Note: the PDK is modified. The flow below ran on IHP SG13G2 with a modified .lib file, in which the cells' delays, pin capacitances and power were randomly rescaled. The results are therefore not those of the original IHP SG13G2. The other PDK files (.lef, .gds, wire RC) are unchanged.

## src/rtl/mem_access_arb.sv

```systemverilog
// Arbitrates one RAM between an init/loader channel and NUM_CH round-robin user channels.
// Optional power-on RAM clear is enabled by defining MEM_ACCESS_ARB_CLEAR_EN.
module mem_access_arb #(
    parameter int unsigned DATA_WIDTH = 8,
    parameter int unsigned ADDR_WIDTH = 8,
    parameter int unsigned NUM_CH     = 2,
    parameter int unsigned RD_LATENCY = 1
) (
    input  logic                           clk,
    input  logic                           reset,
    input  logic                           init_req_i,
    input  logic                           init_we_i,
    input  logic [ADDR_WIDTH-3:0]          init_addr_i,
    input  logic [DATA_WIDTH-1:0]          init_wdata_i,
    output logic                           init_gnt_o,
    output logic                           init_rvalid_o,
    output logic [DATA_WIDTH-1:0]          init_rdata_o,
    input  logic                           init_done_i,
    input  logic                           init_start_i,
    input  logic [NUM_CH-1:0]              usr_req_i,
    input  logic [NUM_CH-1:0]              usr_we_i,
    input  logic [NUM_CH*(ADDR_WIDTH-2)-1:0] usr_addr_i,
    input  logic [NUM_CH*DATA_WIDTH-1:0]   usr_wdata_i,
    output logic [NUM_CH-1:0]              usr_gnt_o,
    output logic [NUM_CH-1:0]              usr_rvalid_o,
    output logic [DATA_WIDTH-1:0]          usr_rdata_o,
    output logic                           user_mode_o,
`ifdef MEM_ACCESS_ARB_CLEAR_EN
    output logic                           clear_busy_o,
`endif
    output logic                           rd_en_o,
    output logic                           wr_en_o,
    output logic [ADDR_WIDTH-3:0]          raddr_o,
    output logic [ADDR_WIDTH-3:0]          waddr_o,
    output logic [DATA_WIDTH-1:0]          wdata_o,
    input  logic [DATA_WIDTH-1:0]          rdata_i
);

    localparam int unsigned AW = ADDR_WIDTH - 2;
    localparam int unsigned CW = (NUM_CH > 1) ? $clog2(NUM_CH) : 1;

    typedef enum logic [2:0] {StInit, StDrainU, StUser, StDrainI, StClear} state_e;

    state_e                state_q, state_d;
    logic [CW-1:0]         ptr_q, ptr_d;
    logic                  rd_en_q, rd_en_d, wr_en_q, wr_en_d;
    logic [AW-1:0]         raddr_q, raddr_d, waddr_q, waddr_d;
    logic [DATA_WIDTH-1:0] wdata_q, wdata_d;

    // Read-tag pipeline: stage k holds the read issued k+1 cycles ago.
    logic [RD_LATENCY:0]   tag_vld_q, tag_init_q;
    logic [CW-1:0]         tag_ch_q [RD_LATENCY+1];
    logic                  tag_in_vld, tag_in_init;
    logic [CW-1:0]         tag_in_ch;
    logic                  pipe_busy;

    logic                  usr_found;
    logic [CW-1:0]         usr_sel;

`ifdef MEM_ACCESS_ARB_CLEAR_EN
    logic [AW-1:0]         clr_cnt_q, clr_cnt_d;
    assign clear_busy_o = (state_q == StClear);
`endif

    assign pipe_busy    = |tag_vld_q;
    assign user_mode_o  = (state_q == StUser);
    assign init_rdata_o = rdata_i;
    assign usr_rdata_o  = rdata_i;
    assign rd_en_o      = rd_en_q;
    assign wr_en_o      = wr_en_q;
    assign raddr_o      = raddr_q;
    assign waddr_o      = waddr_q;
    assign wdata_o      = wdata_q;
    assign init_rvalid_o = tag_vld_q[RD_LATENCY] & tag_init_q[RD_LATENCY];

    always_comb begin
        usr_rvalid_o = '0;
        for (int c = 0; c < NUM_CH; c++) begin
            if (tag_vld_q[RD_LATENCY] && !tag_init_q[RD_LATENCY] &&
                tag_ch_q[RD_LATENCY] == CW'(c)) begin
                usr_rvalid_o[c] = 1'b1;
            end
        end
    end

    // Round-robin search starting one past the last granted channel.
    always_comb begin
        logic [CW-1:0] idx;
        usr_found = 1'b0;
        usr_sel   = ptr_q;
        idx       = ptr_q;
        for (int i = 0; i < NUM_CH; i++) begin
            idx = (idx == CW'(NUM_CH - 1)) ? '0 : idx + 1'b1;
            if (!usr_found && usr_req_i[idx]) begin
                usr_found = 1'b1;
                usr_sel   = idx;
            end
        end
    end

    always_comb begin
        state_d     = state_q;
        ptr_d       = ptr_q;
        init_gnt_o  = 1'b0;
        usr_gnt_o   = '0;
        rd_en_d     = 1'b0;
        wr_en_d     = 1'b0;
        raddr_d     = raddr_q;
        waddr_d     = waddr_q;
        wdata_d     = wdata_q;
        tag_in_vld  = 1'b0;
        tag_in_init = 1'b0;
        tag_in_ch   = '0;
`ifdef MEM_ACCESS_ARB_CLEAR_EN
        clr_cnt_d   = clr_cnt_q;
`endif
        case (state_q)
            StInit: begin
                if (init_req_i) begin
                    init_gnt_o  = 1'b1;
                    tag_in_init = 1'b1;
                    if (init_we_i) begin
                        wr_en_d = 1'b1;
                        waddr_d = init_addr_i;
                        wdata_d = init_wdata_i;
                    end else begin
                        rd_en_d    = 1'b1;
                        raddr_d    = init_addr_i;
                        tag_in_vld = 1'b1;
                    end
                end
                if (init_done_i) state_d = StDrainU;
            end
            StDrainU: if (!pipe_busy) state_d = StUser;
            StUser: begin
                if (init_start_i) begin
                    state_d = StDrainI;
                end else if (usr_found) begin
                    usr_gnt_o[usr_sel] = 1'b1;
                    ptr_d              = usr_sel;
                    tag_in_ch          = usr_sel;
                    if (usr_we_i[usr_sel]) begin
                        wr_en_d = 1'b1;
                        waddr_d = usr_addr_i[usr_sel*AW +: AW];
                        wdata_d = usr_wdata_i[usr_sel*DATA_WIDTH +: DATA_WIDTH];
                    end else begin
                        rd_en_d    = 1'b1;
                        raddr_d    = usr_addr_i[usr_sel*AW +: AW];
                        tag_in_vld = 1'b1;
                    end
                end
            end
            StDrainI: if (!pipe_busy) state_d = StInit;
`ifdef MEM_ACCESS_ARB_CLEAR_EN
            StClear: begin
                wr_en_d   = 1'b1;
                waddr_d   = clr_cnt_q;
                wdata_d   = '0;
                clr_cnt_d = clr_cnt_q + 1'b1;
                if (clr_cnt_q == '1) state_d = StInit;
            end
`endif
            default: state_d = StInit;
        endcase
    end

    always_ff @(posedge clk) begin
        if (reset) begin
`ifdef MEM_ACCESS_ARB_CLEAR_EN
            state_q   <= StClear;
            clr_cnt_q <= '0;
`else
            state_q   <= StInit;
`endif
            ptr_q      <= CW'(NUM_CH - 1);
            rd_en_q    <= 1'b0;
            wr_en_q    <= 1'b0;
            raddr_q    <= '0;
            waddr_q    <= '0;
            wdata_q    <= '0;
            tag_vld_q  <= '0;
            tag_init_q <= '0;
            for (int k = 0; k <= RD_LATENCY; k++) tag_ch_q[k] <= '0;
        end else begin
            state_q    <= state_d;
`ifdef MEM_ACCESS_ARB_CLEAR_EN
            clr_cnt_q  <= clr_cnt_d;
`endif
            ptr_q      <= ptr_d;
            rd_en_q    <= rd_en_d;
            wr_en_q    <= wr_en_d;
            raddr_q    <= raddr_d;
            waddr_q    <= waddr_d;
            wdata_q    <= wdata_d;
            tag_vld_q  <= {tag_vld_q[RD_LATENCY-1:0], tag_in_vld};
            tag_init_q <= {tag_init_q[RD_LATENCY-1:0], tag_in_init};
            tag_ch_q[0] <= tag_in_ch;
            for (int k = 1; k <= RD_LATENCY; k++) tag_ch_q[k] <= tag_ch_q[k-1];
        end
    end

endmodule

```

## config.mk

```make
export PLATFORM = ihp-sg13g2
export DESIGN_NAME = mem_access_arb
export DESIGN_NICKNAME = d
export VERILOG_FILES = /design/src/rtl/mem_access_arb.sv
export SDC_FILE = /design/constraint.sdc
export NUM_CORES = 1
export LEC_CHECK = 0
export ABC_CLOCK_PERIOD_IN_PS = 1600
export BUFFER_PORTS_ARGS = -buffer_cell sg13g2_buf_2
export CORE_MARGIN = 25
export CORE_UTILIZATION = 40
export DETAILED_ROUTE_END_ITERATION = 16
export HOLD_SLACK_MARGIN = 0.03
export LIB_FILES = /design/modified/sg13g2_stdcell_typ_1p20V_25C.lib
export PLACE_DENSITY = 0.71
export SKIP_LAST_GASP = 1
export SYNTH_ARGS = -nofsm -noshare
export SYNTH_HDL_FRONTEND = slang
export SYNTH_SLANG_ARGS = --single-unit
```

## constraint.sdc

```tcl
create_clock -name clk -period 1.6 [get_ports clk]
set_input_delay 0.08 -clock clk [delete_from_list [all_inputs] [get_ports clk]]
set_output_delay 0.08 -clock clk [all_outputs]
set_load 0.005 [all_outputs]
```

## ihp-sg13g2_excerpts/config.mk

```make
# From ihp-sg13g2/config.mk (excerpt)
# A value set with ?= is a default, which the design's own settings replace.
export DONT_USE_CELLS += \
sg13g2_lgcp_1 \
sg13g2_sighold \
sg13g2_slgcp_1 \
sg13g2_dfrbp_2
export MIN_ROUTING_LAYER    ?= Metal2
export MAX_ROUTING_LAYER    ?= Metal5
```

## ihp-sg13g2_excerpts/tech.lef

```lef
# From ihp-sg13g2/lef/sg13g2_tech.lef (excerpt)
LAYER Metal2
  TYPE ROUTING ;
  DIRECTION VERTICAL ;
  PITCH 0.48 ;
  WIDTH 0.20 ;
END Metal2
LAYER Metal3
  TYPE ROUTING ;
  DIRECTION HORIZONTAL ;
  PITCH 0.42 ;
  WIDTH 0.20 ;
END Metal3
LAYER Metal4
  TYPE ROUTING ;
  DIRECTION VERTICAL ;
  PITCH 0.48 ;
  WIDTH 0.20 ;
END Metal4
LAYER Metal5
  TYPE ROUTING ;
  DIRECTION HORIZONTAL ;
  PITCH 0.42 ;
  WIDTH 0.20 ;
END Metal5
# From ihp-sg13g2/lef/sg13g2_stdcell.lef (excerpt)
SITE CoreSite
  CLASS CORE ;
  SIZE 0.48 BY 3.78 ;
END CoreSite
```

## ihp-sg13g2_excerpts/setRC.tcl

```tcl
# From ihp-sg13g2/setRC.tcl (excerpt)
# kohm/um and pF/um, for estimates until the routed wires are extracted.
set_layer_rc -layer Metal2 -resistance 2.53519E-03 -capacitance 1.69121E-04
set_layer_rc -layer Metal3 -resistance 1.54329E-03 -capacitance 1.82832E-04
set_layer_rc -layer Metal4 -resistance 6.31424E-04 -capacitance 1.66454E-04
set_layer_rc -layer Metal5 -resistance 6.84051E-04 -capacitance 8.57431E-05
set_wire_rc -signal -resistance 2.07259E-03 -capacitance 1.73072E-04
set_wire_rc -clock -resistance 2.48603E-03 -capacitance 1.44812E-04
```

## ihp-sg13g2_excerpts/modified/cells.lib

```liberty
/* Modified .lib (not the original IHP SG13G2 values) */
/* Excerpt of the modified library that the flow read. Cells: for some kinds of gate, the type with
   the most total area after synthesis. Some cells of the worst setup path after synthesis are
   included. Some of that path's arcs have their delay table, with only the index points near the
   path's slews and loads. Where several tables fit an arc's edges, the slowest sets its delay;
   tables that set no delay on this path are left out. Further tables are examples, with their first
   few index points only. Everything else is left out. */
/* /design/modified/sg13g2_stdcell_typ_1p20V_25C.lib (modified) */
library (sg13g2_stdcell_typ_1p20V_25C) {
  delay_model : table_lookup;
  capacitive_load_unit (1,pf);
  leakage_power_unit : "1pW";
  time_unit : "1ns";
  voltage_unit : "1V";
  nom_voltage : 1.2;
  power_lut_template (POWER_7x7ds1) {
    variable_1 : input_transition_time;
    variable_2 : total_output_net_capacitance;
  }
  lu_table_template (TIMING_DELAY_7x7ds1) {
    variable_1 : input_net_transition;
    variable_2 : total_output_net_capacitance;
  }
  power_lut_template (passive_POWER_7x1ds1) {
    variable_1 : input_transition_time;
  }
  cell (sg13g2_a21oi_1) {
    area : 9.072;
    cell_leakage_power : 169.426;
    pin (Y) {
      direction : "output";
      function : "!((A1*A2)+B1)";
      timing () {
        related_pin : "A1";
        timing_sense : negative_unate;
        timing_type : combinational;
        cell_rise (TIMING_DELAY_7x7ds1) {
          index_1 ("0.0186, 0.0966");
          index_2 ("0.001, 0.0234, 0.039");
          values ( \
            "0.0487866, 0.185851, 0.279485", \
            "0.0755537, 0.219608, 0.313684" \
          );
        }
      }
      internal_power () {
        related_pin : "B1";
        rise_power (POWER_7x7ds1) {
          index_1 ("0.0186, 0.0966");
          index_2 ("0.001, 0.0234");
          values ( \
            "0.00218273, 0.00261823", \
            "0.00212488, 0.00237601" \
          );
        }
      }
    }
    pin (A1) {
      direction : "input";
      capacitance : 0.00400851;
    }
    pin (A2) {
      direction : "input";
      capacitance : 0.00405582;
    }
    pin (B1) {
      direction : "input";
      capacitance : 0.00382813;
    }
  }
  cell (sg13g2_and2_1) {
    area : 9.072;
    cell_leakage_power : 140.362;
    pin (X) {
      direction : "output";
      function : "(A*B)";
    }
    pin (A) {
      direction : "input";
      capacitance : 0.00322905;
    }
    pin (B) {
      direction : "input";
      capacitance : 0.00322087;
    }
  }
  cell (sg13g2_and2_2) {
    area : 10.8864;
    pin (X) {
      direction : "output";
      function : "(A*B)";
      timing () {
        related_pin : "A";
        timing_sense : positive_unate;
        timing_type : combinational;
        cell_rise (TIMING_DELAY_7x7ds1) {
          index_1 ("0.0186, 0.0966, 0.174");
          index_2 ("0.001, 0.0468");
          values ( \
            "0.0960344, 0.187091", \
            "0.138577, 0.230619", \
            "0.169026, 0.263296" \
          );
        }
      }
    }
    pin (A) {
      direction : "input";
      capacitance : 0.00322407;
    }
    pin (B) {
      direction : "input";
      capacitance : 0.00324259;
    }
  }
  cell (sg13g2_buf_1) {
    area : 7.2576;
    cell_leakage_power : 133.484;
    pin (X) {
      direction : "output";
      function : "A";
    }
    pin (A) {
      direction : "input";
      capacitance : 0.00269343;
    }
  }
  cell (sg13g2_buf_4) {
    area : 14.5152;
    pin (X) {
      direction : "output";
      function : "A";
      timing () {
        related_pin : "A";
        timing_sense : positive_unate;
        timing_type : combinational;
        cell_fall (TIMING_DELAY_7x7ds1) {
          index_1 ("0.0186, 0.0966");
          index_2 ("0.001, 0.0936, 0.156");
          values ( \
            "0.0549512, 0.111448, 0.142612", \
            "0.0878637, 0.145248, 0.17655" \
          );
        }
      }
    }
    pin (A) {
      direction : "input";
      capacitance : 0.00440556;
    }
  }
  cell (sg13g2_dfrbpq_1) {
    area : 48.9888;
    cell_leakage_power : 622.83;
    pin (Q) {
      direction : "output";
      function : "IQ";
      timing () {
        related_pin : "CLK";
        timing_sense : non_unate;
        timing_type : rising_edge;
        cell_fall (TIMING_DELAY_7x7ds1) {
          index_1 ("0.0186, 0.0966");
          index_2 ("0.001, 0.0234");
          values ( \
            "0.195942, 0.26558", \
            "0.243705, 0.313503" \
          );
        }
      }
    }
    pin (CLK) {
      direction : "input";
      capacitance : 0.00368367;
      internal_power () {
        rise_power (passive_POWER_7x1ds1) {
          index_1 ("0.0186, 0.0966");
          values ( \
            "0.00927931, 0.00895482" \
          );
        }
      }
    }
    pin (D) {
      direction : "input";
      capacitance : 0.00188809;
    }
    pin (RESET_B) {
      direction : "input";
      capacitance : 0.00676526;
    }
    ff (IQ,IQN) {
      clear : "RESET_B'";
      clocked_on : "CLK";
      next_state : "D";
    }
  }
  cell (sg13g2_inv_1) {
    area : 5.4432;
    cell_leakage_power : 84.4243;
    pin (Y) {
      direction : "output";
      function : "!(A)";
      timing () {
        related_pin : "A";
        timing_sense : negative_unate;
        timing_type : combinational;
        cell_rise (TIMING_DELAY_7x7ds1) {
          index_1 ("0.0186, 0.0966, 0.174");
          index_2 ("0.001, 0.0234, 0.039");
          values ( \
            "0.0277623, 0.114611, 0.172985", \
            "0.0537751, 0.171962, 0.232662", \
            "0.0667701, 0.217391, 0.28517" \
          );
        }
      }
    }
    pin (A) {
      direction : "input";
      capacitance : 0.00263805;
    }
  }
  cell (sg13g2_mux2_1) {
    area : 18.144;
    cell_leakage_power : 386.752;
    pin (X) {
      direction : "output";
      function : "(!S*A0)+(S*A1)";
      timing () {
        related_pin : "S";
        timing_sense : negative_unate;
        timing_type : combinational;
        when : "(A0 * !A1)";
        cell_fall (TIMING_DELAY_7x7ds1) {
          index_1 ("0.0186, 0.0966");
          index_2 ("0.001, 0.0234");
          values ( \
            "0.141379, 0.208778", \
            "0.175432, 0.242757" \
          );
        }
      }
      internal_power () {
        related_pin : "S";
        rise_power (POWER_7x7ds1) {
          index_1 ("0.0186, 0.0966");
          index_2 ("0.001, 0.0234, 0.039");
          values ( \
            "0.012889, 0.0134295, 0.0134685", \
            "0.0127593, 0.0132724, 0.0133553" \
          );
        }
      }
    }
    pin (A0) {
      direction : "input";
      capacitance : 0.00364252;
    }
    pin (A1) {
      direction : "input";
      capacitance : 0.00377884;
    }
    pin (S) {
      direction : "input";
      capacitance : 0.00661591;
    }
  }
  cell (sg13g2_nand4_1) {
    area : 10.8864;
    cell_leakage_power : 144.683;
    pin (Y) {
      direction : "output";
      function : "!(A*B*C*D)";
      timing () {
        related_pin : "A";
        timing_sense : negative_unate;
        timing_type : combinational;
        cell_rise (TIMING_DELAY_7x7ds1) {
          index_1 ("0.0186, 0.0966");
          index_2 ("0.001, 0.0234, 0.039");
          values ( \
            "0.0264368, 0.0880298, 0.129969", \
            "0.0509495, 0.129978, 0.173184" \
          );
        }
      }
    }
    pin (A) {
      direction : "input";
      capacitance : 0.00315813;
    }
    pin (B) {
      direction : "input";
      capacitance : 0.00331137;
    }
    pin (C) {
      direction : "input";
      capacitance : 0.00333198;
    }
    pin (D) {
      direction : "input";
      capacitance : 0.00329927;
    }
  }
  cell (sg13g2_nor2b_1) {
    area : 9.072;
    cell_leakage_power : 161.52;
    pin (Y) {
      direction : "output";
      function : "!(A+!B_N)";
      timing () {
        related_pin : "A";
        timing_sense : negative_unate;
        timing_type : combinational;
        cell_rise (TIMING_DELAY_7x7ds1) {
          index_1 ("0.0186, 0.0966, 0.174");
          index_2 ("0.001, 0.0234");
          values ( \
            "0.0314366, 0.149598", \
            "0.0518461, 0.18099", \
            "0.0628485, 0.210754" \
          );
        }
      }
    }
    pin (A) {
      direction : "input";
      capacitance : 0.00324506;
    }
    pin (B_N) {
      direction : "input";
      capacitance : 0.00251518;
    }
  }
  cell (sg13g2_o21ai_1) {
    area : 9.072;
    cell_leakage_power : 208.956;
    pin (Y) {
      direction : "output";
      function : "!((A1+A2)*B1)";
      timing () {
        related_pin : "A1";
        timing_sense : negative_unate;
        timing_type : combinational;
        cell_rise (TIMING_DELAY_7x7ds1) {
          index_1 ("0.0186, 0.0966");
          index_2 ("0.001, 0.0234, 0.039");
          values ( \
            "0.0621626, 0.207973, 0.307815", \
            "0.0886739, 0.23811, 0.338215" \
          );
        }
      }
    }
    pin (A1) {
      direction : "input";
      capacitance : 0.00316926;
    }
    pin (A2) {
      direction : "input";
      capacitance : 0.00314016;
    }
    pin (B1) {
      direction : "input";
      capacitance : 0.00301705;
    }
  }
  cell (sg13g2_or2_1) {
    area : 9.072;
    cell_leakage_power : 127.533;
    pin (X) {
      direction : "output";
      function : "(A+B)";
      timing () {
        related_pin : "A";
        timing_sense : positive_unate;
        timing_type : combinational;
        cell_fall (TIMING_DELAY_7x7ds1) {
          index_1 ("0.0186, 0.0966");
          index_2 ("0.001, 0.0234");
          values ( \
            "0.104783, 0.177835", \
            "0.137959, 0.211941" \
          );
        }
      }
    }
    pin (A) {
      direction : "input";
      capacitance : 0.00308594;
    }
    pin (B) {
      direction : "input";
      capacitance : 0.0028714;
    }
  }
  cell (sg13g2_tiehi) {
    area : 7.2576;
    cell_leakage_power : 65.6147;
    pin (L_HI) {
      direction : "output";
      function : "1";
    }
  }
  cell (sg13g2_xnor2_1) {
    area : 14.5152;
    cell_leakage_power : 294.098;
    pin (Y) {
      direction : "output";
      function : "!(A^B)";
      timing () {
        related_pin : "A";
        timing_sense : non_unate;
        timing_type : combinational;
        cell_rise (TIMING_DELAY_7x7ds1) {
          index_1 ("0.0186, 0.0966");
          index_2 ("0.001, 0.0234, 0.039");
          values ( \
            "0.0489565, 0.167773, 0.248712", \
            "0.073744, 0.196725, 0.277991" \
          );
        }
      }
    }
    pin (A) {
      direction : "input";
      capacitance : 0.00612775;
    }
    pin (B) {
      direction : "input";
      capacitance : 0.00554626;
    }
  }
}
```

# results with the modified .lib
# ---- Use of the excerpt's cells after synthesis
# cell n area_um2
set synth_cells_by_type {}
lappend synth_cells_by_type {dfrbpq_1 30 1469.7}
lappend synth_cells_by_type {mux2_1 21 381.0}
lappend synth_cells_by_type {a21oi_1 28 254.0}
lappend synth_cells_by_type {o21ai_1 24 217.7}
lappend synth_cells_by_type {buf_1 23 166.9}
lappend synth_cells_by_type {nor2b_1 16 145.2}
lappend synth_cells_by_type {inv_1 22 119.8}
lappend synth_cells_by_type {nand4_1 8 87.1}
lappend synth_cells_by_type {and2_1 4 36.3}
lappend synth_cells_by_type {buf_4 2 29.0}
lappend synth_cells_by_type {or2_1 2 18.1}
lappend synth_cells_by_type {xnor2_1 1 14.5}
lappend synth_cells_by_type {and2_2 1 10.9}
lappend synth_cells_by_type {tiehi 1 7.3}
lappend synth_cells_by_type {{other types (11)} 26 290.3}
lappend synth_cells_by_type {total 209 3247.8}

# ---- Cell delays on the worst setup path before layout
# No wires, ideal clock.
dict set report synth_path_start {
  kind {reg2reg}
  launch_clock_arrival_ns 0.0000
}
# cell arc edge_in_out input_transition_ns fanout load_cap_pF arc_delay_ns out_arrival_ns
set synth_arcs {}
lappend synth_arcs {dfrbpq_1 {CLK -> Q} {rise -> fall} 0.0000 3 0.0132 0.2224 0.2224}
lappend synth_arcs {or2_1 {A -> X} {fall -> fall} 0.0628 1 0.0042 0.1342 0.3566}
lappend synth_arcs {buf_4 {A -> X} {fall -> fall} 0.0360 9 0.0347 0.0829 0.4395}
lappend synth_arcs {and3_1 {B -> X} {fall -> fall} 0.0364 2 0.0062 0.1023 0.5418}
lappend synth_arcs {o21ai_1 {A1 -> Y} {fall -> rise} 0.0393 1 0.0046 0.0927 0.6346}
lappend synth_arcs {buf_4 {A -> X} {rise -> rise} 0.0813 9 0.0308 0.1136 0.7481}
lappend synth_arcs {and2_2 {A -> X} {rise -> rise} 0.0436 1 0.0104 0.1283 0.8764}
lappend synth_arcs {buf_8 {A -> X} {rise -> rise} 0.0478 6 0.0540 0.0800 0.9564}
lappend synth_arcs {buf_16 {A -> X} {rise -> rise} 0.0362 10 0.0360 0.0628 1.0192}
lappend synth_arcs {mux2_1 {S -> X} {rise -> fall} 0.0209 1 0.0019 0.1451 1.1643}
dict set report synth_capture {
  t_arrival_ns 1.1643
  required_ns 1.4440
  setup_slack_ns 0.2796
}

# results with the modified .lib
==> results.txt <==
Clock root buffer: buf_4
Syn Inst Count: 209
Initial Util: 41.8%
Layout area overhead: 29.2%
CP max FO: 8
CTS buffer count: 9
Global-route wire length before repair: 11400 µm
Setup TNS: 0 ns
Setup WS pre-CTS: 0.219 ns
Vias in the first global route: 1701
CP bufs+invs: 1
First drt pass iteration count: 4
Max Freq: 720 MHz
Max VDD drop: 3.85 mV
Clock buffer depth: 2
Post-CTS Setup Inserts: 0
Max-fanout violation count: 0
Min-Delay Path Depth: 4
CTS sink cnt: 30
Status: complete, no violations
Max-cap violations: 0
Worst Skew: 0.00314 ns
Register-to-register path setup slack: 0.21 ns
ANT cells: 0
Unrepaired setup endpoints after global routing: no
Final Setup Violations: 0
Path depth of the worst reg2reg path: 6
Total gr overflow: 0
CP max-delay cell: dfrbpq_1
Top cell family by delay on the critical path: simple AND/OR/NAND/NOR gates
Clock Pin Slew Worst Setup and Hold Paths: 0.04 ns
Hold path startpoint: init_start_i
Initial antenna violation count: 0
Top cell type's share of synthesized area: 45.3%
Clock Latency Late Sink: 0.20 ns
Core ar.: 7760 µm²
Avg Cell Area, Syn: 15.5 µm²
Final worst path period share: 86.8%
Port bufs: 80
Synth Cell Area: 3250 µm²
DR iter-0 viols: 113
Final ANT Viol Nets: 0
Cts hold-fix bufs: 0
Share of layout cells above drive strength 1: 30.5%
Fill cells: 459
Final Util: 54.1%
Number of gates resized after cts: 0
Top cells by area, synth: dfrbpq_1 (45%), mux2_1 (12%), a21oi_1 (7.8%)
Final count of hold timing violations: 0
Total Die Area: 19600 µm²
Stages on the worst setup path: 6
Synth area leader: dfrbpq_1
Max-slew violations: 0
Hold Crit Class: in2reg
GP Congestion: 0.568
Die Ht: 140 µm
# nets final: 378
Die Span X: 140 µm
Worst slew margin: 90.7%
Well-tap cell count: 0
Crit Reg-Reg Startpoint: ptr_q$_SDFFE_PP1P_
Reg2reg end: waddr_o[4]$_SDFFE_PP0P_
CTS tree: done
Final Critical Period: 1.39 ns
CTS H-tree lvls: 3
Setup ws final: 0.212 ns
Static Leak: 284 nW
Final wirelength: 7720 µm
HPWL Detailed: 6580 µm
Crit path cell chain: or2_1 -> and3_1 -> o21ai_1 -> and2_2 -> buf_4 -> mux2_1
Pwr Density: 413 nW/µm²
Max incr delay on CP: 0.26 ns
Register area share after synthesis: 45.3%
DRC: 0
DR WL/cell: 24.3 µm
Vias per cell: 5.09
Slew @ Worst Pin: 0.234 ns
Routed vias: 1620
Crit path kind: reg2reg
Worst Hold Path EP: tag_ch_q[0][0]$_SDFF_PP0_
I/O pin cnt: 105
# rows: 23
CP Capture Type: flop
Ys Warns: 1
Largest net degree at the start of global routing: 9
Overall Global Routing Usage: 5.42%
Worst setup startpoint: ptr_q$_SDFFE_PP1P_
Crit path launch type: flop
Post-synthesis register bit count: 30
Worst Path Arrival: 1.44 ns
Cell variety after synth: 25
Worst path required time: 1.65 ns
## cells by family after synthesis
logic type,Yosys count,synth area share [%]
muxes,21,11.7
and+or+nand+nor,51,14.9
DFF,30,45.3
buffers and inverters,53,13.0
other,1,0.223
AOI/OAI and AO/OA,52,14.5
xor gates and xnor gates,1,0.447
## Yosys cell counts
| library cell | number |
|---|---|
| tiehi | 1 |
| or2_1 | 2 |
| dfrbpq_1 | 30 |
| nand2_2 | 2 |
| buf_16 | 1 |
| xnor2_1 | 1 |
| and3_1 | 1 |
| mux2_1 | 21 |
| buf_8 | 1 |
| or3_1 | 1 |
| inv_1 | 22 |
| o21ai_1 | 24 |
| buf_1 | 23 |
| nand2b_1 | 2 |
| buf_2 | 4 |
| nand2_1 | 2 |
| nor2_1 | 6 |
| and2_1 | 4 |
| a21oi_1 | 28 |
| buf_4 | 2 |
| and2_2 | 1 |
| nor3_2 | 1 |
| nor2b_1 | 16 |
| nor3_1 | 5 |
| nand4_1 | 8 |
## worst max path at each step
stage and end:
2_1_floorplan waddr_o[5]$_SDFFE_PP0P_, 3_3_place_gp waddr_o[3]$_SDFFE_PP0P_, 3_5_place_dp waddr_o[4]$_SDFFE_PP0P_, 4_1_cts waddr_o[4]$_SDFFE_PP0P_
5_1_grt waddr_o[4]$_SDFFE_PP0P_, 6_report waddr_o[4]$_SDFFE_PP0P_
## routing by layer
metal   vias up  track usage (%)  routed length, µm
Metal3       36             8.49               3390
Metal5        -                0                  0
Metal2      696             13.5               4100
Metal1      888                -                  -
Metal4        0            0.331                230
## per-stage QoR
stage	hold WS (ns)	power, mW	instance area [µm²]	cells
finish	0.145	1.73	4200	318
global route	0.156	1.82	4200	318
CTS	0.133	1.75	4200	318
detailed placement	0.160	1.32	4040	307
global placement	0.160	1.31	4040	307
floorplan	0.207	1.21	3460	238
## state kept, by name, indices dropped and copies added (netlist names)
register	flops
tag_vld_q	2
wr_en_o	1
raddr_o	6
ptr_q	1
wdata_o	8
tag_init_q	2
waddr_o	6
tag_ch_q	2
state_q	2
## tightest hold or removal path, cell delays in order
cell and delay [ns]:
buf_2 0.06, nor3_1 0.05, nand2_1 0.07, nor2_1 0.04
## layout by cell type (no fill, tap or decap)
cell,synthesis,routed
a21oi_1,28,28
and2_1,4,4
and2_2,1,1
and3_1,1,1
buf_1,23,18
buf_2,4,81
buf_4,2,12
dfrbpq_1,30,30
inv_1,22,22
mux2_1,21,21
nand2_1,2,2
nand2_2,2,2
nand2b_1,2,2
nand4_1,8,8
nor2_1,6,6
nor2b_1,16,16
nor3_1,5,5
nor3_2,1,1
o21ai_1,24,24
or2_1,2,2
or3_1,1,1
tiehi,1,30
xnor2_1,1,1
## power by group
part           internal [mW]  switching [mW]
logic                  0.186           0.173
clock network          0.211           0.216
registers              0.922          0.0239
total                   1.32           0.412
## area by class of cell
cell class | instances | area [µm²] | share of cell area, %
Clock buffer | 11 | 160 | 3.80
Inverter | 22 | 120 | 2.85
Multi-Input combinational cell | 125 | 1350 | 32.2
Sequential cell | 30 | 1470 | 35.0
Tie cell | 30 | 218 | 5.19
Timing Repair Buffer | 100 | 880 | 21.0
Power figures use the tool's default switching activity.
